==> src/rtl/fetch_unit.sv <==
// Instruction fetch: one icache request in flight, PC rewind on a missing response, {pc,inst} buffer to decode.
// Hits reach decode one cycle after icache_valid; a request is issued only when the buffer can absorb its response.
module fetch_unit #(
  parameter logic [31:0] RESET_PC   = 32'h0000_0000,
  parameter int          FIFO_DEPTH = 2
) (
  input  logic        clk,
  input  logic        rst,
  output logic [31:0] icache_addr,
  output logic        icache_req,
  input  logic [31:0] icache_data,
  input  logic        icache_valid,
  input  logic        redirect,
  input  logic [31:0] redirect_pc,
  output logic        inst_valid,
  output logic [31:0] inst,
  output logic [31:0] inst_pc,
  input  logic        inst_ready
);

  localparam int AW = (FIFO_DEPTH > 1) ? $clog2(FIFO_DEPTH) : 1;
  localparam int CW = $clog2(FIFO_DEPTH + 1);

  typedef struct packed {
    logic [31:0] pc;
    logic [31:0] inst;
  } entry_t;

  entry_t          mem [FIFO_DEPTH];
  logic [AW-1:0]   head;
  logic [AW-1:0]   tail;
  logic [CW-1:0]   count;
  logic [31:0]     pc;
  logic [31:0]     inflight_pc;
  logic            inflight;

  logic            pop;
  logic            push;
  logic            resp_ok;
  logic            resp_miss;
  logic [CW:0]     credit_used;

  always_comb begin
    inst_valid  = !rst && (count != '0);
    inst        = inst_valid ? mem[head].inst : '0;
    inst_pc     = inst_valid ? mem[head].pc   : '0;
    pop         = inst_valid & inst_ready;
    resp_ok     = inflight & icache_valid;
    resp_miss   = inflight & !icache_valid;
    push        = resp_ok & !redirect;
    // Buffered entries plus the outstanding response must leave room after this cycle's pop.
    credit_used = {1'b0, count} + (CW+1)'(inflight) - (CW+1)'(pop);
    icache_req  = !rst && !redirect && !resp_miss && (credit_used < (CW+1)'(FIFO_DEPTH));
    icache_addr = pc;
  end

  always_ff @(posedge clk) begin
    if (push) begin
      mem[tail] <= '{pc: inflight_pc, inst: icache_data};
    end
  end

  always_ff @(posedge clk) begin
    if (rst) begin
      pc          <= RESET_PC;
      inflight    <= 1'b0;
      inflight_pc <= '0;
      head        <= '0;
      tail        <= '0;
      count       <= '0;
    end else if (redirect) begin
      pc          <= {redirect_pc[31:2], 2'b00};
      inflight    <= 1'b0;
      head        <= '0;
      tail        <= '0;
      count       <= '0;
    end else begin
      if (push) tail <= tail + AW'(1);
      if (pop)  head <= head + AW'(1);
      count <= count + CW'(push) - CW'(pop);
      if (resp_miss) begin
        // Response never came: refetch the same address when credit allows.
        pc       <= inflight_pc;
        inflight <= 1'b0;
      end else if (icache_req) begin
        inflight    <= 1'b1;
        inflight_pc <= pc;
        pc          <= pc + 32'd4;
      end else begin
        inflight <= 1'b0;
      end
    end
  end

endmodule

==> config.mk <==
export PLATFORM = asap7
export DESIGN_NAME = fetch_unit
export DESIGN_NICKNAME = d
export VERILOG_FILES = /design/src/rtl/fetch_unit.sv
export SDC_FILE = /design/constraint.sdc
export NUM_CORES = 1
export LEC_CHECK = 0
export BUFFER_PORTS_ARGS = -buffer_cell BUFx2_ASAP7_75t_R
export CORE_MARGIN = 1.5
export CORE_UTILIZATION = 58
export CORNER = TC
export DETAILED_ROUTE_END_ITERATION = 16
export PLACE_DENSITY_LB_ADDON = 0.05
export SLEW_MARGIN = 30
export SYNTH_ARGS = -nofsm -noshare
export SYNTH_HDL_FRONTEND = slang
export SYNTH_SLANG_ARGS = --single-unit
==> constraint.sdc <==
# times in ps, capacitances in fF
create_clock -name clk -period 360 [get_ports clk]
set_input_delay 54 -clock clk [delete_from_list [all_inputs] [get_ports clk]]
set_output_delay 54 -clock clk [all_outputs]
set_load 2 [all_outputs]
==> results of run 1 <==
-- state kept, by name (all words and copies together) (netlist names), named ones only --
name         flops
count            2
head             1
inflight         1
mem            128
icache_addr     32
inflight_pc     32
tail             1
-- worst max-delay path, delay by kind of cell, from the launching register on --
family	cells	cell delay, ps
flops	1	84
simple gates	1	20
buf+inv	2	62
compound gates	1	30
-- cells in the mapped netlist (14+ instances only) --
library cell / count / area, um2
OA211x2: 124 / 14.5
NOR2x1: 43 / 3.76
OA21x2: 72 / 7.35
OR2x2: 14 / 1.22
BUFx2: 88 / 6.42
INVx1: 126 / 5.51
OR3x1: 61 / 5.34
OAI21x1: 16 / 1.87
OR4x1: 15 / 1.53
AND2x2: 65 / 5.69
AO21x1: 97 / 8.49
NAND2x1: 124 / 10.8
AOI21x1: 26 / 3.03
DFFHQNx1: 198 / 57.7
-- layout make-up --
type | count | share of cell area, %
Timing Repair Buffer | 250 | 12.1
Multi-Input combinational cell | 710 | 43.3
Inverter | 126 | 3.35
Clock inverter | 12 | 1.58
Sequential cell | 198 | 35.0
Tap cell | 114 | 2.01
Clock buffer | 20 | 2.61
-- report_power, final --
group / switching, W / leakage, nW / internal [W] / total (W)
clock: 0.000272 / 8.45 / 0.000278 / 0.000551
sequential: 0.0000692 / 45.1 / 0.000778 / 0.000848
combinational: 0.000122 / 103 / 0.000164 / 0.000286
total: 0.000463 / 156 / 0.00122 / 0.00168
-- cells by family (layout without fill, tap and decap cells) --
| logic type | after synthesis | in the layout | synth area share, % |
|---|---|---|---|
| AOI/OAI and AO/OA | 365 | 365 | 28.3 |
| xor gates and xnor gates | 7 | 7 | 0.795 |
| buffers and inverters | 216 | 408 | 8.61 |
| DFF | 198 | 198 | 40.9 |
| and+or+nand+nor | 338 | 338 | 21.4 |
-- stage by stage --
| step | worst slack (ps) | instance area [um2] | hold slack [ps] | cells | power, W |
|---|---|---|---|---|---|
| 2_1_floorplan | 61.6 | 141 | 53.5 | 1124 | 0.00109 |
| 3_3_place_gp | 26.4 | 153 | 54.5 | 1346 | 0.00114 |
| 3_5_place_dp | 24.6 | 153 | 55.0 | 1346 | 0.00115 |
| 4_1_cts | 2.69 | 163 | 0.356 | 1411 | 0.00168 |
| 5_1_grt | 0.349 | 165 | -1.26 | 1430 | 0.00172 |
| 6_report | 8.22 | 165 | 2.54 | 1430 | 0.00168 |
-- repair_timing --
action | in CTS | in global routing
setup buffers | 1 | 8
hold buffers | 32 | 8
cloned | 0 | 3
endpoints found under the hold margin | 32 | 9
resized for setup | 4 | 12
pin swaps | 1 | 16
endpoints found under the setup margin | 57 | 57
-- worst max-delay path by stage --
stage | to | slack, ps | cells after the start
after detailed placement | icache_addr[22]$_SDFFE_PP0P_ | 25 | 6
final | inst_pc[29] | 8 | 4
after global placement | icache_addr[22]$_SDFFE_PP0P_ | 26 | 6
after floorplan | icache_addr[16]$_SDFFE_PP0P_ | 62 | 6
after global routing | inst[2] | 0.3 | 5
after CTS | inst[26] | 3 | 4
-- per-layer routing --
metal	GRT usage, %	up-vias	routed length, um
M7	0	-	0
M1	-	4182	-
M6	0	0	1
M5	2.24	3	88
M3	19.8	659	1430
M4	2.91	108	309
M2	25.8	5693	1250
==> results.ini, run 1 <==
[run_status]
status=complete, no violations

[placed_design]
hpwl_um=2110
io_buffer_count=164
place_congestion=0.547

[routing]
antenna_left=0
wire_per_inst_um=2.15
drt_iter0_markers=229
route.detailed.drc=0
drtPass1Iterations=4
routed_wl_um=3080
num_vias=10645
viasPerCell=7.44

[cts]
root_buffer=BUFx4
cts_sinks=198
worstSkewPairLatency_ps=88
clock_path_buffers=2
htree_num_levels=4
path_clk_slew_ps=22
cts_tree=done
cts_buffers=17

[die]
io_pins=167
core_um2=239
fp.dieArea_um2=346
fp-row-count=57
chipWidth_um=18.6
start_util_pct=59.0
dieHeight_um=18.6

[setup_path]
crit_path_max_fanout=53
cpMaxStageDelayCell=DFFHQNx3
cpPeakStageDelay_ps=84
reg2reg_depth=5
reg2reg_slack_ps=21
start_kind=flop
critPathRequiredTime_ps=306
worstReg2RegEnd=icache_addr[20]$_SDFFE_PP0P_
arrival_ps=298
path_class=reg2out
worstPathCellList=BUFx24, NAND2x1, OA211x2, BUFx2
endpoint_kind=output port
reg2reg_from=icache_addr[3]$_SDFFE_PP0P_

[global_routing]
grt_max_degree=107
grt_pass1_vias=9329
grt_pass1_wl_um=4730
grt_overflow=0
grt.total_usage_pct=10.4

[sta]
relSlewSlack_pct=48.3
maxSlewViolCount=0
period_share_pct=97.7
rsz0062_at_grt=no
fin_crit_ps=352
tightest_slew_ps=165
final-setup-viol-count=0
max_freq_ghz=2.84
finalHoldViolations=0
skew_ps=8.87
final.setup.tns_ps=0

[synthesis]
synthFlopType=DFFHQNx1
syn_avg_cell_area_um2=0.126
synth_cell_type_count=32
async_flop_share_pct=0
syn-cell-area_um2=141
yosysSeqAreaShare_pct=40.9
ys_ff_latch=198
synth_cells=1124
yosysWarnings=1
syn-num-nets=1193

[final_layout]
diodes=0
fill_cells=1312
layout_common_cells=BUFx2 (205), DFFHQNx1 (195), INVx1 (125), OA211x2 (124), NAND2x1 (122)
register_area_um2=57.8
final_common_cell=BUFx2
drive_gt1_share_pct=43.8
utilization_pct=69.0
multi_input_area_um2=71.5
layout.nets=1372
areaGrowthSynthToFinish_pct=16.9

[power_and_ir_drop]
max-vdd-ir-drop_uv=4670
p_per_area_nw_per_um2=10200
leakage_nw=156

[min_path]
holdPathStages=3
hold_path_end=mem[0][28]$_DFFE_PP_
hp-class=in2reg
worstHoldStart=icache_data[28]

[run]
cap_viol_max_count=0

Note: power is estimated with default switching activity, not from simulation.
==> run 2: changes to the inputs <==
Clock period 360 ps to 340 ps, I/O delays scaled along.
==> run 2 against run 1 <==
- the run now ends with negative setup slack unresolved
- combinational power rose by 10%
- die area is the same
- clock skew decreased by 1.4 ps
- power is 7.4% higher
- worst hold slack gained 1.2 ps
- first-iteration DRC count fell by 17%
- setup slack got worse by 16 ps
- critical path depth rose by 2
- clock power is 8.5% higher
- utilization grew 3.2 points
- clock-buffer cell count increased by 1
- largest cell class unchanged
==> results.ini, run 2 (synthesis gave the netlist of run 1 again) <==
[global_routing]
grt_pass1_vias=9529
grt_max_degree=42
grt_pass1_wl_um=4800
grt.total_usage_pct=10.5
grt_overflow=0

[routing]
drt_iter0_markers=189
antenna_left=0
wl_m2_um=1240
drtPass1Iterations=3
viasPerCell=7.37
num_vias=10836
wire_per_inst_um=2.13
route.detailed.drc=0
wl_m4_um=308
wl_m3_um=1490
routed_wl_um=3130

[power_and_ir_drop]
leakage_nw=177
p_per_area_nw_per_um2=10500
p_switching_w=0.000496
p_int_w=0.00131
max-vdd-ir-drop_uv=5170
pwr-share-comb_pct=17.4
switching_share_pct=27.4
p_seq_share_pct=49.5
p_clk_share_pct=33.1

[cts]
worstSkewPairLatency_ps=87
cts_sinks=198
root_buffer=BUFx4
path_clk_slew_ps=19
cts_tree=done
htree_num_levels=4
clock_path_buffers=2
cts_buffers=17

[min_path]
hp-class=in2reg

[run_status]
status=finished with violations
violations=negative setup slack

[sta]
fin_ws_ps=-7.36
skew_ps=7.47
final-setup-viol-count=57
max_freq_ghz=2.88
period_share_pct=102
tightest_slew_ps=135
fin_crit_ps=347
rsz0062_at_grt=yes
maxSlewViolCount=0
finalHoldViolations=0
relSlewSlack_pct=57.9

[setup_path]
endpoint_kind=output port
cpMaxStageDelayCell=DFFHQNx1
worstPathCellList=BUFx3, AOI21x1, BUFx6f, BUFx12f, OA211x2, BUFx3
arrival_ps=296
cpPeakStageDelay_ps=61
start_kind=flop
crit_path_max_fanout=16
path_class=reg2out
cpMostUsedCell=BUFx3
reg2reg_slack_ps=14
critPathRequiredTime_ps=289

[final_layout]
utilization_pct=72.2
final_common_cell=DFFHQNx1
largest_reg_flops=128
drive_gt1_share_pct=45.4
layout_common_cells=DFFHQNx1 (196), BUFx2 (166), INVx1 (125), OA211x2 (124), NAND2x1 (123)
diodes=0
layout.nets=1412
regMostFlops=mem
fill_cells=1246
areaGrowthSynthToFinish_pct=22.3
final_design_area_no_fill_um2=173

[run]
cap_viol_max_count=0

[die]
chipWidth_um=18.6
dieHeight_um=18.6
fp.dieArea_um2=346
core_um2=239
start_util_pct=59.0
fp-row-count=57
io_pins=167

[placed_design]
io_buffer_count=164
place_congestion=0.545
dp_slack_ps=25.4
hpwl_um=2140
place_area_um2=155

==> run 2: final timing paths <==
check                           cells after the start                         from                           end
worst max register to register                      6  icache_addr[6]$_SDFFE_PP0P_  icache_addr[31]$_SDFFE_PP0P_
worst max-delay path                                6          count[1]$_SDFF_PP0_                    inst_pc[6]
worst min register to register                      1         mem[0][59]$_DFFE_PP_          mem[0][59]$_DFFE_PP_
worst min-delay path                                3              icache_data[17]          mem[0][17]$_DFFE_PP_
==> run 2: area by class of cell <==
class | instances | area (um2) | share of cell area (%)
clock buffers | 21 | 4.52 | 2.62
repair buffers | 290 | 27.6 | 16.0
flip-flops and latches | 198 | 57.8 | 33.5
multi-input cells | 710 | 71.6 | 41.4
inverters | 126 | 5.53 | 3.20
well taps | 114 | 3.32 | 1.92
clock inverters | 11 | 2.35 | 1.36
==> run 2: power by group through the flow <==
stage	sequential, W	clock (W)	combinational, W
3_5_place_dp	0.000922	0	0.000296
6_report	0.000896	0.000598	0.000315
4_1_cts	0.000897	0.000599	0.000306
5_1_grt	0.000900	0.000619	0.000331
2_1_floorplan	0.000914	0	0.000245
3_3_place_gp	0.000921	0	0.000293
==> run 2: critical path: cells and delay by family, from the launching register on <==
| kind | cells | cell delay (ps) |
|---|---|---|
| buffers and inverters | 4 | 93 |
| DFF | 1 | 61 |
| AOI/OAI and AO/OA | 2 | 49 |
==> run 2: timing repair <==
| action | CTS | global route |
|---|---|---|
| gates cloned | 5 | 0 |
| hold buffers | 35 | 23 |
| pin swaps | 3 | 3 |
| endpoints found under the setup margin | 65 | 65 |
| endpoints found under the hold margin | 42 | 23 |
| setup buffers | 9 | 2 |
| gates resized for setup | 26 | 104 |
==> run 2: metrics by stage <==
stage | cells | TNS, ps | power (W) | hold WS, ps
2_1_floorplan | 1124 | 0 | 0.00116 | 53.5
3_3_place_gp | 1364 | 0 | 0.00121 | 54.6
3_5_place_dp | 1364 | 0 | 0.00122 | 55.0
4_1_cts | 1445 | -340 | 0.00180 | 0.188
5_1_grt | 1470 | -954 | 0.00185 | -0.299
6_report | 1470 | -248 | 0.00181 | 3.76
==> run 2: per-layer routing <==
metal  share of wire, %  vias to the layer above  track usage, %
M4                  9.8                      113            2.96
M2                   40                     5838            25.4
M5                  2.7                        0            2.12
M1                    -                     4262               -
M7                    0                        -               0
M3                   48                      623            20.9
M6                    0                        0               0
==> run 3: changes to the inputs <==
Settings changed: SKIP_LAST_GASP set to 1.
==> run 3 against run 2 <==
- the run still ends with negative setup slack unresolved
- utilization down 1.3 points
- flip-flop and latch count unchanged
- die area unchanged
- clock skew up 0.46 ps
- register-to-register slack about the same
- sequential power about the same
- first-iteration DRC count up 16%
- sequential share of layout area up 0.62 points
- critical path type unchanged
- largest cell class unchanged
==> results.ini, run 3 (synthesis gave the netlist of run 1 again) <==
[placed_design]
dp_slack_ps=25.4
hpwl_um=2140
place_congestion=0.545
io_buffer_count=164

[final_layout]
areaGrowthSynthToFinish_pct=20.1
register_area_um2=57.8
multi_input_area_um2=71.6
regMostFlops=mem
fill_cells=1283
final_common_cell=BUFx2
layout.nets=1412
layout_common_cells=BUFx2 (213), DFFHQNx1 (196), INVx1 (125), OA211x2 (124), NAND2x1 (123)
largest_reg_flops=128
drive_gt1_share_pct=45.4
diodes=0

[global_routing]
grt_max_degree=42
grt_pass1_wl_um=4800
grt_pass1_vias=9526
grt.total_usage_pct=10.5
grt_overflow=0

[power_and_ir_drop]
max-vdd-ir-drop_uv=5160
p_switching_w=0.000494
p_clk_share_pct=33.1
pwr-share-comb_pct=17.3
p_seq_share_pct=49.6
leakage_nw=166
p_per_area_nw_per_um2=10600
p_int_w=0.00131
switching_share_pct=27.4

[routing]
routed_wl_um=3110
drt_iter0_markers=219
wl_m3_um=1470
route.detailed.drc=0
antenna_left=0
num_vias=10749
wl_m4_um=313
viasPerCell=7.31
wire_per_inst_um=2.11
wl_m2_um=1230
drtPass1Iterations=4

[die]
core_um2=239
fp-row-count=57
start_util_pct=59.0
fp.dieArea_um2=346
chipWidth_um=18.6
io_pins=167
dieHeight_um=18.6

[sta]
rsz0062_at_grt=yes
skew_ps=7.94
relSlewSlack_pct=57.9
maxSlewViolCount=0
fin_ws_ps=-8.68
finalHoldViolations=0
max_freq_ghz=2.87
final.setup.tns_ps=-318
period_share_pct=103
final-setup-viol-count=56
tightest_slew_ps=135
fin_hold_ws_ps=2.92
fin_crit_ps=349

[cts]
cts_sinks=198
htree_num_levels=4
worstSkewPairLatency_ps=88
root_buffer=BUFx4
cts_buffers=17
cts_tree=done
path_clk_slew_ps=23
clock_path_buffers=2

[setup_path]
path_class=reg2out
endpoint_kind=output port
crit_path_max_fanout=16
arrival_ps=298
cpMaxStageDelayCell=DFFHQNx1
cpPeakStageDelay_ps=61
critPathRequiredTime_ps=289
worstPathCellList=BUFx3, AOI21x1, BUFx6f, BUFx12f, OA211x2, BUFx2
cp_top_family=buffers and inverters
start_kind=flop
critPathBufInv=4

[min_path]
hp-class=in2reg

[run_status]
violations=negative setup slack
status=finished with violations

[run]
cap_viol_max_count=0

run 3: cell count changes in the layout (fill, tap and decap cells not counted):
cell    before  now
BUFx2      166  213
BUFx3       53   48
BUFx6f      68   26
run 3: worst paths after layout:
kind,startpoint,endpoint,slack (ps),cells past startpoint
max reg2reg,icache_addr[6]$_SDFFE_PP0P_,icache_addr[31]$_SDFFE_PP0P_,14,6
max,count[1]$_SDFF_PP0_,inst_pc[8],-9,6
min,rst,icache_addr[21]$_SDFFE_PP0P_,3,3
min reg2reg,mem[0][59]$_DFFE_PP_,mem[0][59]$_DFFE_PP_,55,1
run 3: per-stage QoR:
step | total power [W] | cell area, um2 | instances | utilization, %
finish | 0.00181 | 170 | 1470 | 70.9
global route | 0.00185 | 170 | 1470 | 70.9
CTS | 0.00180 | 167 | 1445 | 69.7
detailed placement | 0.00122 | 155 | 1364 | 64.9
global placement | 0.00121 | 155 | 1364 | 64.9
floorplan | 0.00116 | 141 | 1124 | -
run 3: power groups by stage:
stage / clock network, W / logic, W / registers, W
6_report: 0.000597 / 0.000313 / 0.000896
5_1_grt: 0.000618 / 0.000329 / 0.000900
4_1_cts: 0.000599 / 0.000306 / 0.000897
3_5_place_dp: 0 / 0.000296 / 0.000922
3_3_place_gp: 0 / 0.000293 / 0.000921
2_1_floorplan: 0 / 0.000245 / 0.000914
run 3: what timing repair did:
action / CTS / global route
setup buffers: 9 / 2
hold endpoints to repair: 42 / 23
cloned: 5 / 0
setup endpoints to repair: 65 / 65
hold buffers: 35 / 23
pin swaps: 3 / 3
resized for setup: 24 / 17
run 3: worst register-to-register path, delay by kind of cell, from the launching register on:
| kind | cells | stage delay (ps) |
|---|---|---|
| flops | 1 | 62 |
| simple gates | 2 | 138 |
| buf+inv | 1 | 38 |
| compound gates | 3 | 79 |
run 3: cell type report:
class,count,area share [%]
clock buffer,21,2.67
clock inverter,11,1.38
inverter,126,3.26
multi-input combinational,710,42.2
sequential,198,34.1
tap,114,1.96
timing repair buffer,290,14.4
run 3: metal layers:
| layer | up-vias | part of all wire, % | track usage (%) |
|---|---|---|---|
| M7 | - | 0 | 0 |
| M6 | 0 | 0 | 0 |
| M5 | 0 | 2.8 | 2.12 |
| M4 | 113 | 10 | 2.96 |
| M3 | 622 | 47 | 20.9 |
| M2 | 5752 | 40 | 25.4 |
| M1 | 4262 | - | - |
